[config.mk]
export PLATFORM = ihp-sg13g2
export DESIGN_NAME = led_bar_sequencer_flat
export DESIGN_NICKNAME = d
export VERILOG_FILES = /design/src/rtl/led_bar_sequencer_if.sv /design/src/rtl/led_bar_sequencer.sv /design/src/flat_wrapper.sv
export SDC_FILE = /design/constraint.sdc
export NUM_CORES = 1
export LEC_CHECK = 0
export ABC_AREA = 1
export BUFFER_PORTS_ARGS = -buffer_cell sg13g2_buf_1
export CORE_MARGIN = 35
export CORE_UTILIZATION = 40
export CTS_CLUSTER_SIZE = 7
export DETAILED_ROUTE_END_ITERATION = 10
export SYNTH_ARGS = -nofsm -noshare
export SYNTH_HDL_FRONTEND = slang
export SYNTH_SLANG_ARGS = --single-unit
[constraint.sdc]
create_clock -name clk -period 1.7 [get_ports clk]
set_input_delay 0.17 -clock clk [delete_from_list [all_inputs] [get_ports clk]]
set_output_delay 0.17 -clock clk [all_outputs]
set_load 0.02 [all_outputs]
[src/rtl/led_bar_sequencer_if.sv]
// Signal bundle between the button/mode controls and the LED bar sequencer.
// Carries dim_level only when LED_BAR_PWM_DIM_EN is defined.
interface led_bar_sequencer_if #(
  parameter int unsigned LED_COUNT = 5,
  parameter int unsigned PHASE_W   = $clog2(2 * LED_COUNT)
);
  logic                 btn_next_led_debounded;
  logic                 auto_en;
  logic [1:0]           pattern_sel;
`ifdef LED_BAR_PWM_DIM_EN
  logic [3:0]           dim_level;
`endif
  logic [PHASE_W-1:0]   phase;
  logic [LED_COUNT-1:0] led_output;

  modport master (
    output btn_next_led_debounded,
    output auto_en,
    output pattern_sel,
`ifdef LED_BAR_PWM_DIM_EN
    output dim_level,
`endif
    input  phase,
    input  led_output
  );

  modport slave (
    input  btn_next_led_debounded,
    input  auto_en,
    input  pattern_sel,
`ifdef LED_BAR_PWM_DIM_EN
    input  dim_level,
`endif
    output phase,
    output led_output
  );
endinterface

[src/rtl/led_bar_sequencer.sv]
// LED bar sequencer: 2*LED_COUNT-step phase driven by button or prescaler tick,
// decoded into FILL/DOT/BLINK patterns. LED_BAR_PWM_DIM_EN adds PWM dimming.
module led_bar_sequencer #(
  parameter int unsigned LED_COUNT = 5,
  parameter int unsigned TICK_DIV  = 12500000,
  parameter int unsigned PHASE_W   = $clog2(2 * LED_COUNT),
  parameter int unsigned PRESC_W   = $clog2(TICK_DIV)
) (
  input logic                clk,
  input logic                sync_reset,
  led_bar_sequencer_if.slave bus
);
  localparam int unsigned PW1 = PHASE_W + 1;
  localparam logic [PHASE_W-1:0] PhaseLast = PHASE_W'(2 * LED_COUNT - 1);
  localparam logic [PRESC_W-1:0] PrescLast = PRESC_W'(TICK_DIV - 1);
  localparam logic [PW1-1:0]     NumW      = PW1'(LED_COUNT);
  localparam logic [PW1-1:0]     TwoNW     = PW1'(2 * LED_COUNT);

  logic [PHASE_W-1:0]   phase_q;
  logic [PRESC_W-1:0]   presc_q;
  logic [1:0]           pattern_q;
  logic [LED_COUNT-1:0] led_q;
  logic [LED_COUNT-1:0] decoded;
  logic [LED_COUNT-1:0] led_d;
  logic [PRESC_W-1:0]   presc_d;
  logic [PW1-1:0]       p_ext;
  logic [PW1-1:0]       level;
  logic [PW1-1:0]       idx;
  logic                 change;
  logic                 tick;
  logic                 step;

`ifdef LED_BAR_PWM_DIM_EN
  logic [3:0] pwm_cnt_q;
`endif

  always_comb begin
    change  = (bus.pattern_sel != pattern_q);
    tick    = bus.auto_en && (presc_q == PrescLast);
    step    = bus.auto_en ? tick : bus.btn_next_led_debounded;
    presc_d = (bus.auto_en && !tick) ? presc_q + PRESC_W'(1) : '0;
  end

  // Mirror the phase around the bar ends; widened by one bit so 2N never overflows.
  always_comb begin
    p_ext   = {1'b0, phase_q};
    level   = (p_ext <= NumW) ? p_ext : TwoNW - p_ext;
    idx     = (p_ext < NumW) ? p_ext : TwoNW - PW1'(1) - p_ext;
    decoded = '0;
    unique case (pattern_q)
      2'b00: for (int i = 0; i < LED_COUNT; i++) decoded[i] = (PW1'(i) < level);
      2'b01: for (int i = 0; i < LED_COUNT; i++) decoded[i] = (PW1'(i) == idx);
      2'b10: decoded = {LED_COUNT{phase_q[0]}};
      default: decoded = '0;
    endcase
  end

  always_comb begin
`ifdef LED_BAR_PWM_DIM_EN
    led_d = decoded & {LED_COUNT{pwm_cnt_q <= bus.dim_level}};
`else
    led_d = decoded;
`endif
  end

  always_ff @(posedge clk) begin
    if (sync_reset) begin
      phase_q   <= '0;
      presc_q   <= '0;
      pattern_q <= 2'b00;
      led_q     <= '0;
`ifdef LED_BAR_PWM_DIM_EN
      pwm_cnt_q <= '0;
`endif
    end else begin
      pattern_q <= bus.pattern_sel;
      led_q     <= led_d;
`ifdef LED_BAR_PWM_DIM_EN
      pwm_cnt_q <= pwm_cnt_q + 4'd1;
`endif
      // A pattern change restarts the cycle and drops any step on the same edge.
      if (change) begin
        phase_q <= '0;
        presc_q <= '0;
      end else begin
        presc_q <= presc_d;
        if (step) phase_q <= (phase_q == PhaseLast) ? '0 : phase_q + PHASE_W'(1);
      end
    end
  end

  assign bus.phase      = phase_q;
  assign bus.led_output = led_q;
endmodule

[src/flat_wrapper.sv]
// flat-port wrapper written by rule: the top's interface ports become plain ports
module led_bar_sequencer_flat 
#(
  parameter int unsigned LED_COUNT = 5,
  parameter int unsigned TICK_DIV  = 12500000,
  parameter int unsigned PHASE_W   = $clog2(2 * LED_COUNT),
  parameter int unsigned PRESC_W   = $clog2(TICK_DIV)
)
  (clk, sync_reset, bus_btn_next_led_debounded, bus_auto_en, bus_pattern_sel, bus_phase, bus_led_output);
  led_bar_sequencer_if #(.LED_COUNT(LED_COUNT), .PHASE_W(PHASE_W)) bus_i ();
  input logic clk;
  input logic sync_reset;
  input wire logic [$bits(bus_i.btn_next_led_debounded)-1:0] bus_btn_next_led_debounded;
  input wire logic [$bits(bus_i.auto_en)-1:0] bus_auto_en;
  input wire logic [$bits(bus_i.pattern_sel)-1:0] bus_pattern_sel;
  output wire logic [$bits(bus_i.phase)-1:0] bus_phase;
  output wire logic [$bits(bus_i.led_output)-1:0] bus_led_output;
  assign bus_i.btn_next_led_debounded = bus_btn_next_led_debounded;
  assign bus_i.auto_en = bus_auto_en;
  assign bus_i.pattern_sel = bus_pattern_sel;
  assign bus_phase = bus_i.phase;
  assign bus_led_output = bus_i.led_output;
  led_bar_sequencer #(.LED_COUNT(LED_COUNT), .TICK_DIV(TICK_DIV), .PHASE_W(PHASE_W), .PRESC_W(PRESC_W)) u_core (.clk(clk), .sync_reset(sync_reset), .bus(bus_i));
endmodule
### Word level (Yosys, flattened, before mapping)

Cells that the tools add are included.

* flip-flop bits (word level): 35
* latch bits: 0
* bits in writable memories: 0
* bits in read-only memories: 0
* bits of input ports: 6
* output and inout bits: 9
* memories: 0

* add/sub/neg operators: 4
* $mul: 0
* div/mod/pow operators: 0
* $lt $le $gt $ge: 7
* equality and inequality tests: 9
* shift operators: 0
* multiplexer cells: 5
* bitwise gates (word level): 1
* reductions and logical operators: 7

Operator list (number)
* $add A24 B1 Y24 const B: 1
* $eq A24 B24 Y1 const B: 1
* $pmux W5 S3: 1
* $eq A2 B5 Y1 const A: 2
* $lt A1 B5 Y1 const A: 2
* $lt A2 B5 Y1 const A: 2
* $mux W5: 2
* $sub A4 B4 Y5 const A: 2
* $eq A1 B5 Y1 const A: 1
* $eq A3 B5 Y1 const A: 1
* $logic_not A5 Y1: 1
* $lt A3 B5 Y1 const A: 1
* $add A4 B1 Y4 const B: 1
* $eq A4 B4 Y1 const B: 1
* $le A4 B3 Y1 const B: 1
* $lt A4 B3 Y1 const B: 1
* $mux W4: 1
* $reduce_or A3 Y1: 1
* $eq A2 B1 Y1 const B: 1
* $eq A2 B2 Y1 const B: 1
* $logic_and A1 B1 Y1: 2
* $logic_not A2 Y1: 1
* $ne A2 B2 Y1: 1
* $reduce_or A2 Y1: 1
* 3 further kinds: 3

### Depth between registers and ports, before layout

Gate-level depths: netlist (run 1).

* depth after elaboration: 6
* gate-level depth with buffers: 10

### Worst setup path after synthesis (run 1)

OpenSTA, ideal clock, no wires.

* path kind: flip-flop to flip-flop
* start: register u_core.presc_q[0]
* end: register u_core.presc_q[22]
* setup time: 0.120 ns
* data arrival time: 1.317 ns
* data required time: 1.580 ns
* path slack: 0.263 ns
* cell stages (with the launch flop): 10
* period minus slack after synthesis: 1.437 ns
* cell sequence: dfrbpq_1 -> nand2_2 -> nor3_2 -> nand4_1 -> nor3_2 -> nand4_1 -> nor3_2 -> nand2_1 -> xnor2_1 -> nor2_2

* longest elaborated chain between the ends: 6
* elaborated cells on any way between the ends: 7
* classes of those cells: 1 x add/sub; 1 x eq/ne; 1 x bitwise; 4 x reduce/logical

RTL lines
* start, declared: line led_bar_sequencer.sv:20 `logic [PRESC_W-1:0] presc_q;`
* start signal, assigned: line led_bar_sequencer.sv:86 `presc_q <= presc_d;`
* branches (longest 6 deep; another with $add A24 B1 Y24)

Parallel ways; which one is timed is not known.
A chain may end at the register's enable or synchronous reset.

### Worst setup path after layout (run 1)

* start: register u_core.presc_q[0]
* end: register u_core.presc_q[20]

The elaborated chain is that of the path after synthesis.

==> run metrics, run 1 <==
Root Buffer buf_4; Final Max Tran Viols 0; # diodes 0; r2r setup slk 0.17 ns; CP Depth 10; Pwr Density 422.4 mW/mm^2; final setup fails 0; post-DP HPWL 3602 um; Mapped Cells 210; Layout Cells excl Fill 278; vias per cell 5.047; share of the synthesized area in the top cell type 54.28%; Post-Route WL roughly 4600 um; status finished clean; min-delay worst type in2reg; Die ar. 0.02524 sq mm; CP max-delay cell dfrbpq_1; most frequent cells in the layout inv_1 (38), dfrbpq_1 (35), tiehi (35); CP cell instances nand2_2 -> nor3_2 -> nand4_1 -> nor3_2 -> nand4_1 -> nor3_2 -> buf_1 -> nand4_1 -> nand2_1 -> nor2b_1; clk buf depth 2; Setup CP Type reg2reg; most common cell after layout, fill and taps aside inv_1; fin nets 281; leakage power 0.2349 uW; share of cells above drive strength 1 roughly 5%; Reg-to-Reg Start u_core.presc_q[0]; Remaining DRCs 0; largest net degree at the start of global routing 9; Seq cells post-synth 35; Syn Area/Cell 15.04 sq um; RSZ-0062 raised after global routing no; Max stage delay on crit path roughly 0.20 ns; Die Wd 158.9 um; Fill cells 463; row cnt 22; routed length per instance approximately 17 um; max_cap viols 0; Starting Density 42.78%; CP Launch Type flip-flop; main area contributors after synthesis dfrbpq_1 (54%), nor2_1 (6.7%), nor3_1 (6.6%), nand2_1 (6.2%), inv_1 (5.7%); DRT iter0 DRCs around 70; IO buf count 14; Worst R2R Path Depth 10; placed cell count 262; crit path to u_core.presc_q[20]; 1st-pass router iterations 4; P&R area growth vs syn 17.40%; Top Ports 15; relative slew slack 90.93%; largest area contributor in the netlist dfrbpq_1; overall routing resource usage 2.674%; GPL Wtd Cong roughly 0.49; Seq/Total Area, Yosys 54.28%; post-synth cell types 24; CTS Buf Count 9; Metal3 Wirelength 2167 um; Max Fclk around 0.66 GHz; yosys warns 1; Required @ worst endpoint approximately 1.8 ns; Setup crit start u_core.presc_q[0]; Crit path max-delay family simple AND/OR/NAND/NOR gates; measured slew at the worst slew-check pin around 0.23 ns; Metal2 wire length 2358 um; pins over their fanout limit 0; CTS sink count 35; setup TNS 0 ns; cell area after synthesis between 0.003 and 0.004 sq mm; Critical Path AT between 1.5 and 2 ns; Tapcells 0; H-tree depth 3; Final Hold Viols 0; CTS tree built; Worst VDD drop 2.587 mV; Metal4 Routed Length about 66 um; Die Span Y 158.9 um; Clock Latency Late Sink about 0.22 ns; core box area 0.007385 sq mm; Core Util, Final 50.22%; worst path bufs/invs 1; final clock skew 0.004324 ns; r2r endpoint u_core.presc_q[20]; clk slew on worst S/H paths 0.04 ns; vias in the first global route between 1000 and 1500; crit end category flip-flop; first-pass GRT wire length ~7800 um; gr ovfl total 0; DRT antenna net count 0; Critical Path Fanout Max 6; antenna violations before repair 0; post-layout min period 1.526 ns; hold buffers post-CTS 0; vias 1403; final worst path period share roughly 90%
-- logic make-up (layout without fill, tap and decap cells) --
family / Yosys count / count (layout) / synth area share (%)
AND/OR/NAND/NOR: 111 / 111 / 30.33
XOR/XNOR: 4 / 4 / 1.838
AO/OA/AOI/OAI: 24 / 24 / 7.180
buffers and inverters: 35 / 69 / 6.146
flip-flops: 35 / 35 / 54.28
other: 1 / 35 / 0.2298
-- flip-flops by register name, summed over array words and instances (netlist names) --
| register | flops |
|---|---|
| u_core.bus.phase | 4 |
| u_core.pattern_q | 2 |
| u_core.presc_q | 24 |
| u_core.bus.led_output | 5 |
-- where the power goes --
part | switching, uW | internal [uW]
clock network | 187 | 202
registers | 4.83 | 1120
logic | 34.8 | 14.7
total | 227 | 1340
-- per-stage QoR --
step	setup slack (ns)	cell area, sq um	total power, uW	hold slack, ns
floorplan	0.2627	3406	1175	0.2228
global placement	0.2295	3536	1190	0.2683
detailed placement	0.1505	3536	1190	0.2867
CTS	0.1428	3694	1586	0.09428
global route	0.007663	3709	1627	0.09314
finish	0.1742	3709	1567	0.1115
-- synthesized netlist by cell type --
library cell  count
dfrbpq_1         35
inv_1            33
nor2_1           29
nand2_1          27
nor3_1           23
a21oi_1          18
nor2b_1           7
nand3_1           5
nor4_1            4
o21ai_1           4
and2_1            3
nand3b_1          3
nand4_1           3
nor3_2            3
buf_1             2
xnor2_1           2
xor2_1            2
a21o_1            1
a221oi_1          1
and3_1            1
nand2_2           1
nor2_2            1
or2_1             1
tiehi             1
-- worst min-delay path by stage --
stage / startpoint / endpoint / slack, ns / depth (start not counted)
global placement: u_core.presc_q[0] / u_core.presc_q[0] / 0.27 / 1
floorplan: sync_reset / u_core.pattern_q[0] / 0.22 / 1
global route: sync_reset / u_core.pattern_q[0] / 0.09 / 2
detailed placement: u_core.presc_q[0] / u_core.presc_q[0] / 0.29 / 1
CTS: sync_reset / u_core.pattern_q[0] / 0.09 / 2
finish: sync_reset / u_core.pattern_q[0] / 0.11 / 2
-- metal layers --
| layer | GRT usage, % | share of wire [%] |
|---|---|---|
| Metal4 | 0 | 1.4 |
| Metal3 | 4.631 | 47 |
| Metal2 | 6.218 | 51 |
| Metal5 | 0 | 0 |
-- final cells by class --
type | instances | area (sq um) | area share, %
Inverter | 33 | 179.6 | 4.843
Timing Repair Buffer | 22 | 159.7 | 4.305
Clock buffer | 9 | 130.6 | 3.523
Clock inverter | 5 | 27.22 | 0.7339
Sequential cell | 35 | 1715 | 46.23
Multi-Input combinational cell | 139 | 1243 | 33.51
Tie cell | 35 | 254.0 | 6.849
-- repair_timing --
item                                   in CTS  in global routing
setup buffers                               0                  2
setup endpoints to repair                   0                  3
endpoints found under the hold margin       0                  0
gates resized for setup                     0                  0
(Power assumes the default switching activity.)
==> run 2, diff against run 1 <==
--- a/config.mk
+++ b/config.mk
@@ -6,11 +6,11 @@
 export NUM_CORES = 1
 export LEC_CHECK = 0
 export ABC_AREA = 1
-export BUFFER_PORTS_ARGS = -buffer_cell sg13g2_buf_1
 export CORE_MARGIN = 35
 export CORE_UTILIZATION = 40
 export CTS_CLUSTER_SIZE = 7
 export DETAILED_ROUTE_END_ITERATION = 10
+export DONT_BUFFER_PORTS = 1
 export SYNTH_ARGS = -nofsm -noshare
 export SYNTH_HDL_FRONTEND = slang
 export SYNTH_SLANG_ARGS = --single-unit
==> run metrics, run 2 (synthesis gave the netlist of run 1 again) <==
status finished clean (unchanged); Final Hold Viols 0 (unchanged); share of cells above drive strength 1 6.593% (was 5.036%); setup TNS 0 ns (unchanged); Core Util, Final 50.02% (was 50.22%); Setup CP Type reg2reg (unchanged); crit end category flip-flop (unchanged); CTS tree built (unchanged); CP dominant cell by count nor3_2; Max stage delay on crit path 0.21 ns (was 0.20 ns); leakage power 0.2374 uW (was 0.2349 uW); IO buf count 0 (was 14); max reg flops 24 (unchanged); Layout Cells excl Fill 273 (was 278); Tapcells 0 (unchanged); vias in the first global route 1391 (was 1435); crit path to u_core.presc_q[23] (was u_core.presc_q[20]); most frequent cells in the layout inv_1 (38), tiehi (35), dfrbpq_1 (34) (was inv_1 (38), dfrbpq_1 (35), tiehi (35)); Required @ worst endpoint 1.80 ns (was 1.81 ns); Critical Path AT 1.71 ns (was 1.64 ns); P&R area growth vs syn 16.94% (was 17.40%); first-pass GRT wire length 7617 um (was 7833 um); RSZ-0062 raised after global routing yes (was no); DRT antenna net count 0 (unchanged); Worst R2R Path Depth 10 (unchanged); Sw Pwr 228.1 uW (was 226.7 uW); 1st-pass router iterations 4 (unchanged); Critical Path Fanout Max 6 (unchanged); final setup fails 0 (unchanged); multi-input logic area 0.001243 sq mm (unchanged); Fill cells 452 (was 463); clk buf depth 2 (unchanged); Pwr Density 424.1 mW/mm^2 (was 422.4 mW/mm^2); combinational share of power 2.7% (was 3.2%); row cnt 22 (unchanged); Root Buffer buf_4 (unchanged); post-layout min period 1.611 ns (was 1.526 ns); GPL Wtd Cong 0.4838 (was 0.4934); fin nets 276 (was 281); Seq pwr share 72.2% (was 72.0%); max_cap viols 0 (unchanged); relative slew slack 91.04% (was 90.93%); Final Max Tran Viols 0 (unchanged); CP cell instances nand2_2 -> nor3_2 -> nand4_1 -> buf_2 -> nor3_2 -> nand4_1 -> nor3_2 -> buf_2 -> nand3b_1 -> a21oi_1 (was nand2_2 -> nor3_2 -> nand4_1 -> nor3_2 -> nand4_1 -> nor3_2 -> buf_1 -> nand4_1 -> nand2_1 -> nor2b_1); Die ar. 0.02524 sq mm (unchanged); r2r endpoint u_core.presc_q[23] (was u_core.presc_q[20]); post-place instance area 0.003442 sq mm (was 0.003536 sq mm); largest net degree at the start of global routing 9 (unchanged); CTS sink count 35 (unchanged); Sw Share 14.56% (was 14.47%); placed cell count 248 (was 262); Die Span Y 158.9 um (unchanged); antenna violations before repair 0 (unchanged); Top Ports 15 (unchanged); DRT iter0 DRCs 71 (was 72); overall routing resource usage 2.681% (was 2.674%); Clock Latency Late Sink 0.23 ns (was 0.22 ns); H-tree depth 3 (unchanged); Die Wd 158.9 um (unchanged); gr ovfl total 0 (unchanged); clk slew on worst S/H paths 0.04 ns (about the same); Reg-to-Reg Start u_core.presc_q[1] (was u_core.presc_q[0]); vias per cell 5.176 (was 5.047); # diodes 0 (unchanged); Remaining DRCs 0 (unchanged); Setup crit start u_core.presc_q[1] (was u_core.presc_q[0]); Starting Density 42.78% (unchanged); post-route cell area 0.003694 sq mm (was 0.003709 sq mm); min-delay worst type in2reg (unchanged); final clock skew 0.005150 ns (was 0.004324 ns); pins over their fanout limit 0 (unchanged); Max Fclk 0.6205 GHz (was 0.6554 GHz); CTS Buf Count 9 (unchanged); post-DP HPWL 3598 um (was 3602 um); most common cell after layout, fill and taps aside inv_1 (unchanged); hold_ws 0.03546 ns (was 0.1115 ns); core box area 0.007385 sq mm (unchanged); vias 1413 (was 1403); routed length per instance 17.15 um (was 16.52 um); final worst path period share 94.79% (was 89.75%); CP Launch Type flip-flop (unchanged); Post-Route WL 4681 um (was 4592 um); Most flops, register u_core.presc_q (unchanged); clock power share 25.0% (was 24.9%); measured slew at the worst slew-check pin 0.2246 ns (was 0.2274 ns); Worst VDD drop 2.627 mV (was 2.587 mV); CP max-delay cell nor3_2 (was dfrbpq_1); register area 0.001716 sq mm (was 0.001715 sq mm); hold path startpoint bus_pattern_sel[0] (was sync_reset); r2r setup slk 0.09 ns (was 0.17 ns); internal power 1338 uW (was 1340 uW)
-- run 2: how the worst min path moves through the flow --
stage | endpoint | depth (start not counted)
floorplan | u_core.pattern_q[0] | 1
global route | u_core.pattern_q[0] | 1
global placement | u_core.pattern_q[0] | 1
CTS | u_core.pattern_q[0] | 1
finish | u_core.pattern_q[0] | 1
detailed placement | u_core.pattern_q[0] | 1
-- run 2: metrics by stage --
stage | total power, uW | setup WS, ns
6_report | 1567 | 0.08852
5_1_grt | 1623 | -0.02204
3_3_place_gp | 1185 | 0.1725
2_1_floorplan | 1175 | 0.2627
3_5_place_dp | 1185 | 0.05902
4_1_cts | 1584 | 0.04467
-- run 2: final cells by class --
| class | instances | share of cell area, % |
|---|---|---|
| clock inverter | 5 | 0.7367 |
| timing repair buffer | 17 | 3.880 |
| clock buffer | 9 | 3.536 |
| sequential | 35 | 46.46 |
| inverter | 33 | 4.862 |
| multi-input combinational | 139 | 33.64 |
| tie | 35 | 6.876 |
-- run 2: worst max-delay path: cells and delay by family, from the launching register on --
family          cells  cell delay [ns]
compound gates      1             0.07
buf+inv             2             0.25
flops               1             0.19
simple gates        7             0.96
-- run 2: timing repair --
item                                    CTS  global route
endpoints found under the hold margin     2             0
hold buffers                              1             0
setup buffers                             0            10
endpoints found under the setup margin    0             8
resized for setup                         0             2
-- run 2: power groups by stage --
stage	registers [uW]	clock network [uW]	logic [uW]
2_1_floorplan	1140	0	32.1
3_5_place_dp	1140	0	40.0
3_3_place_gp	1140	0	40.1
4_1_cts	1130	411	42.1
6_report	1130	392	43.0
5_1_grt	1130	441	50.6
-- run 2: routing by layer --
layer	routed length, um	share of wire (%)	GRT usage [%]
Metal2	2362	50	6.082
Metal3	2259	48	4.766
Metal4	59	1.3	0
Metal5	0	0	0
==> run 3, diff against run 2 <==
--- a/config.mk
+++ b/config.mk
@@ -6,11 +6,14 @@
 export NUM_CORES = 1
 export LEC_CHECK = 0
 export ABC_AREA = 1
+export CELL_PAD_IN_SITES_DETAIL_PLACEMENT = 1
+export CELL_PAD_IN_SITES_GLOBAL_PLACEMENT = 2
 export CORE_MARGIN = 35
 export CORE_UTILIZATION = 40
 export CTS_CLUSTER_SIZE = 7
 export DETAILED_ROUTE_END_ITERATION = 10
 export DONT_BUFFER_PORTS = 1
+export PLACE_DENSITY_LB_ADDON = 0.1
 export SYNTH_ARGS = -nofsm -noshare
 export SYNTH_HDL_FRONTEND = slang
 export SYNTH_SLANG_ARGS = --single-unit
==> run metrics, run 3 (synthesis gave the netlist of run 1 again) <==
status finished clean (unchanged); Setup CP Type reg2reg (unchanged); CP dominant cell by count nor3_1 (was nor3_2); row cnt 22 (unchanged); Critical Path Fanout Max 8 (was 6); largest net degree at the start of global routing 9 (unchanged); Starting Density 42.78% (unchanged); final clock skew 0.004350 ns (was 0.005150 ns); Pwr Density 431.0 mW/mm^2 (was 424.1 mW/mm^2); post-DP HPWL 4190 um (was 3598 um); CP Launch Type flip-flop (unchanged); RSZ-0062 raised after global routing no (was yes); Metal4 Routed Length 48 um (was 59 um); setup TNS 0 ns (unchanged); Metal3 Wirelength 2404 um (was 2259 um); gr ovfl total 0 (unchanged); Die ar. 0.02524 sq mm (unchanged); IO buf count 0 (unchanged); clk slew on worst S/H paths 0.04 ns (about the same); clk buf depth 2 (unchanged); Die Wd 158.9 um (unchanged); Sw Share 14.81% (was 14.56%); max reg flops 24 (unchanged); Top Ports 15 (unchanged); vias per cell 5.438 (was 5.176); final setup fails 0 (unchanged); post-layout min period 1.531 ns (was 1.611 ns); antenna violations before repair 0 (unchanged); most frequent cells in the layout inv_1 (38), dfrbpq_1 (35), tiehi (35) (was inv_1 (38), tiehi (35), dfrbpq_1 (34)); Worst VDD drop 2.887 mV (was 2.627 mV); CP cell instances nand2_1 -> nor3_1 -> inv_1 -> nor3_1 -> nand3_1 -> o21ai_1 -> nor2_1 -> inv_1 -> buf_2 -> nor3_1 (was nand2_2 -> nor3_2 -> nand4_1 -> buf_2 -> nor3_2 -> nand4_1 -> nor3_2 -> buf_2 -> nand3b_1 -> a21oi_1); most common cell after layout, fill and taps aside inv_1 (unchanged); Die Span Y 158.9 um (unchanged); Max Fclk 0.6530 GHz (was 0.6205 GHz); min-delay worst type in2reg (unchanged); crit end category flip-flop (unchanged); Root Buffer buf_4 (unchanged); overall routing resource usage 2.957% (was 2.681%); Remaining DRCs 0 (unchanged); GPL Wtd Cong 0.4971 (was 0.4838); measured slew at the worst slew-check pin 0.2590 ns (was 0.2246 ns); Sw Pwr 232.6 uW (was 228.1 uW); H-tree depth 3 (unchanged); fin nets 268 (was 276); Required @ worst endpoint 1.80 ns (about the same); routed length per instance 20.40 um (was 17.15 um); core box area 0.007385 sq mm (unchanged); post-CTS sizing 0 (unchanged); CP max-delay cell dfrbpq_1 (was nor3_2); Final Max Tran Viols 0 (unchanged); share of cells above drive strength 1 6.415% (was 6.593%); Metal2 wire length 2953 um (was 2362 um); worst path bufs/invs 3 (was 2); Tapcells 0 (unchanged); CTS Buf Count 9 (unchanged); clock power share 25.2% (was 25.0%); pins over their fanout limit 0 (unchanged); vias in the first global route 1506 (was 1391); CTS tree built (unchanged); Clock Latency Late Sink 0.22 ns (was 0.23 ns); Crit path max-delay family simple AND/OR/NAND/NOR gates (unchanged); DRT antenna net count 0 (unchanged); leakage power 0.2151 uW (was 0.2374 uW); Critical Path AT 1.63 ns (was 1.71 ns); max_cap viols 0 (unchanged); Core Util, Final 49.34% (was 50.02%); final worst path period share 90.09% (was 94.79%); first-pass GRT wire length 8661 um (was 7617 um); vias 1441 (was 1413); internal power 1338 uW (about the same); hold_ws 0.04104 ns (was 0.03546 ns); 1st-pass router iterations 4 (unchanged); CTS sink count 35 (unchanged); Seq pwr share 72.0% (was 72.2%); P&R area growth vs syn 15.34% (was 16.94%); # diodes 0 (unchanged); Max stage delay on crit path 0.23 ns (was 0.21 ns); Final Hold Viols 0 (unchanged); Post-Route WL 5407 um (was 4681 um); Most flops, register u_core.presc_q (unchanged); relative slew slack 89.67% (was 91.04%); DRT iter0 DRCs 92 (was 71); top sig layer Metal4 (unchanged); combinational share of power 2.7% (about the same)
run 3: cell types whose count changed in the layout (fill, tap and decap cells not counted), sizes merged:
cell	change
buf	-8
run 3: final timing paths:
path,startpoint,endpoint,slack [ns],cells past startpoint
setup / recovery,u_core.presc_q[18],u_core.presc_q[3],0.17,10
hold / removal,bus_pattern_sel[0],u_core.pattern_q[0],0.04,1
setup reg to reg,u_core.presc_q[18],u_core.presc_q[3],0.17,10
hold reg to reg,u_core.presc_q[0],u_core.presc_q[0],0.29,1
run 3: layout make-up:
class / instances / area (sq um)
clock buffers: 9 / 130.6
clock inverters: 5 / 27.22
fillers: 539 / 3741
inverters: 33 / 179.6
multi-input cells: 139 / 1243
flip-flops and latches: 35 / 1715
tie cells: 35 / 254.0
repair buffers: 9 / 94.35
run 3: per-stage QoR:
step	std cells	total power, uW	cell area [sq um]	setup WS (ns)
CTS	263	1588	3612	0.1019
detailed placement	248	1185	3438	0.1252
global placement	248	1184	3438	0.2022
finish	265	1570	3643	0.1685
global route	265	1626	3643	0.01515
floorplan	244	1175	3406	0.2627
run 3: repair_timing:
item	CTS	global route
setup endpoints to repair	0	4
hold endpoints to repair	2	0
setup buffers	0	2
hold buffers	1	0
run 3: worst register-to-register path, stage delays in order (launching register included):
cell and delay (ns):
dfrbpq_1 0.23, nand2_1 0.09, nor3_1 0.14, inv_1 0.08, nor3_1 0.12, nand3_1 0.09
o21ai_1 0.13, nor2_1 0.13, inv_1 0.18, buf_2 0.18, nor3_1 0.05
run 3: power by group through the flow:
stage / sequential (uW) / combinational (uW) / clock, uW
6_report: 1130 / 43.1 / 396
5_1_grt: 1130 / 49.8 / 446
4_1_cts: 1130 / 41.9 / 415
3_5_place_dp: 1150 / 39.9 / 0
3_3_place_gp: 1150 / 39.4 / 0
2_1_floorplan: 1140 / 32.1 / 0
run 3: per-layer routing:
| layer | track usage (%) | vias up |
|---|---|---|
| Metal5 | 0 | - |
| Metal4 | 0 | 0 |
| Metal3 | 4.887 | 6 |
| Metal2 | 7.172 | 657 |
| Metal1 | - | 778 |
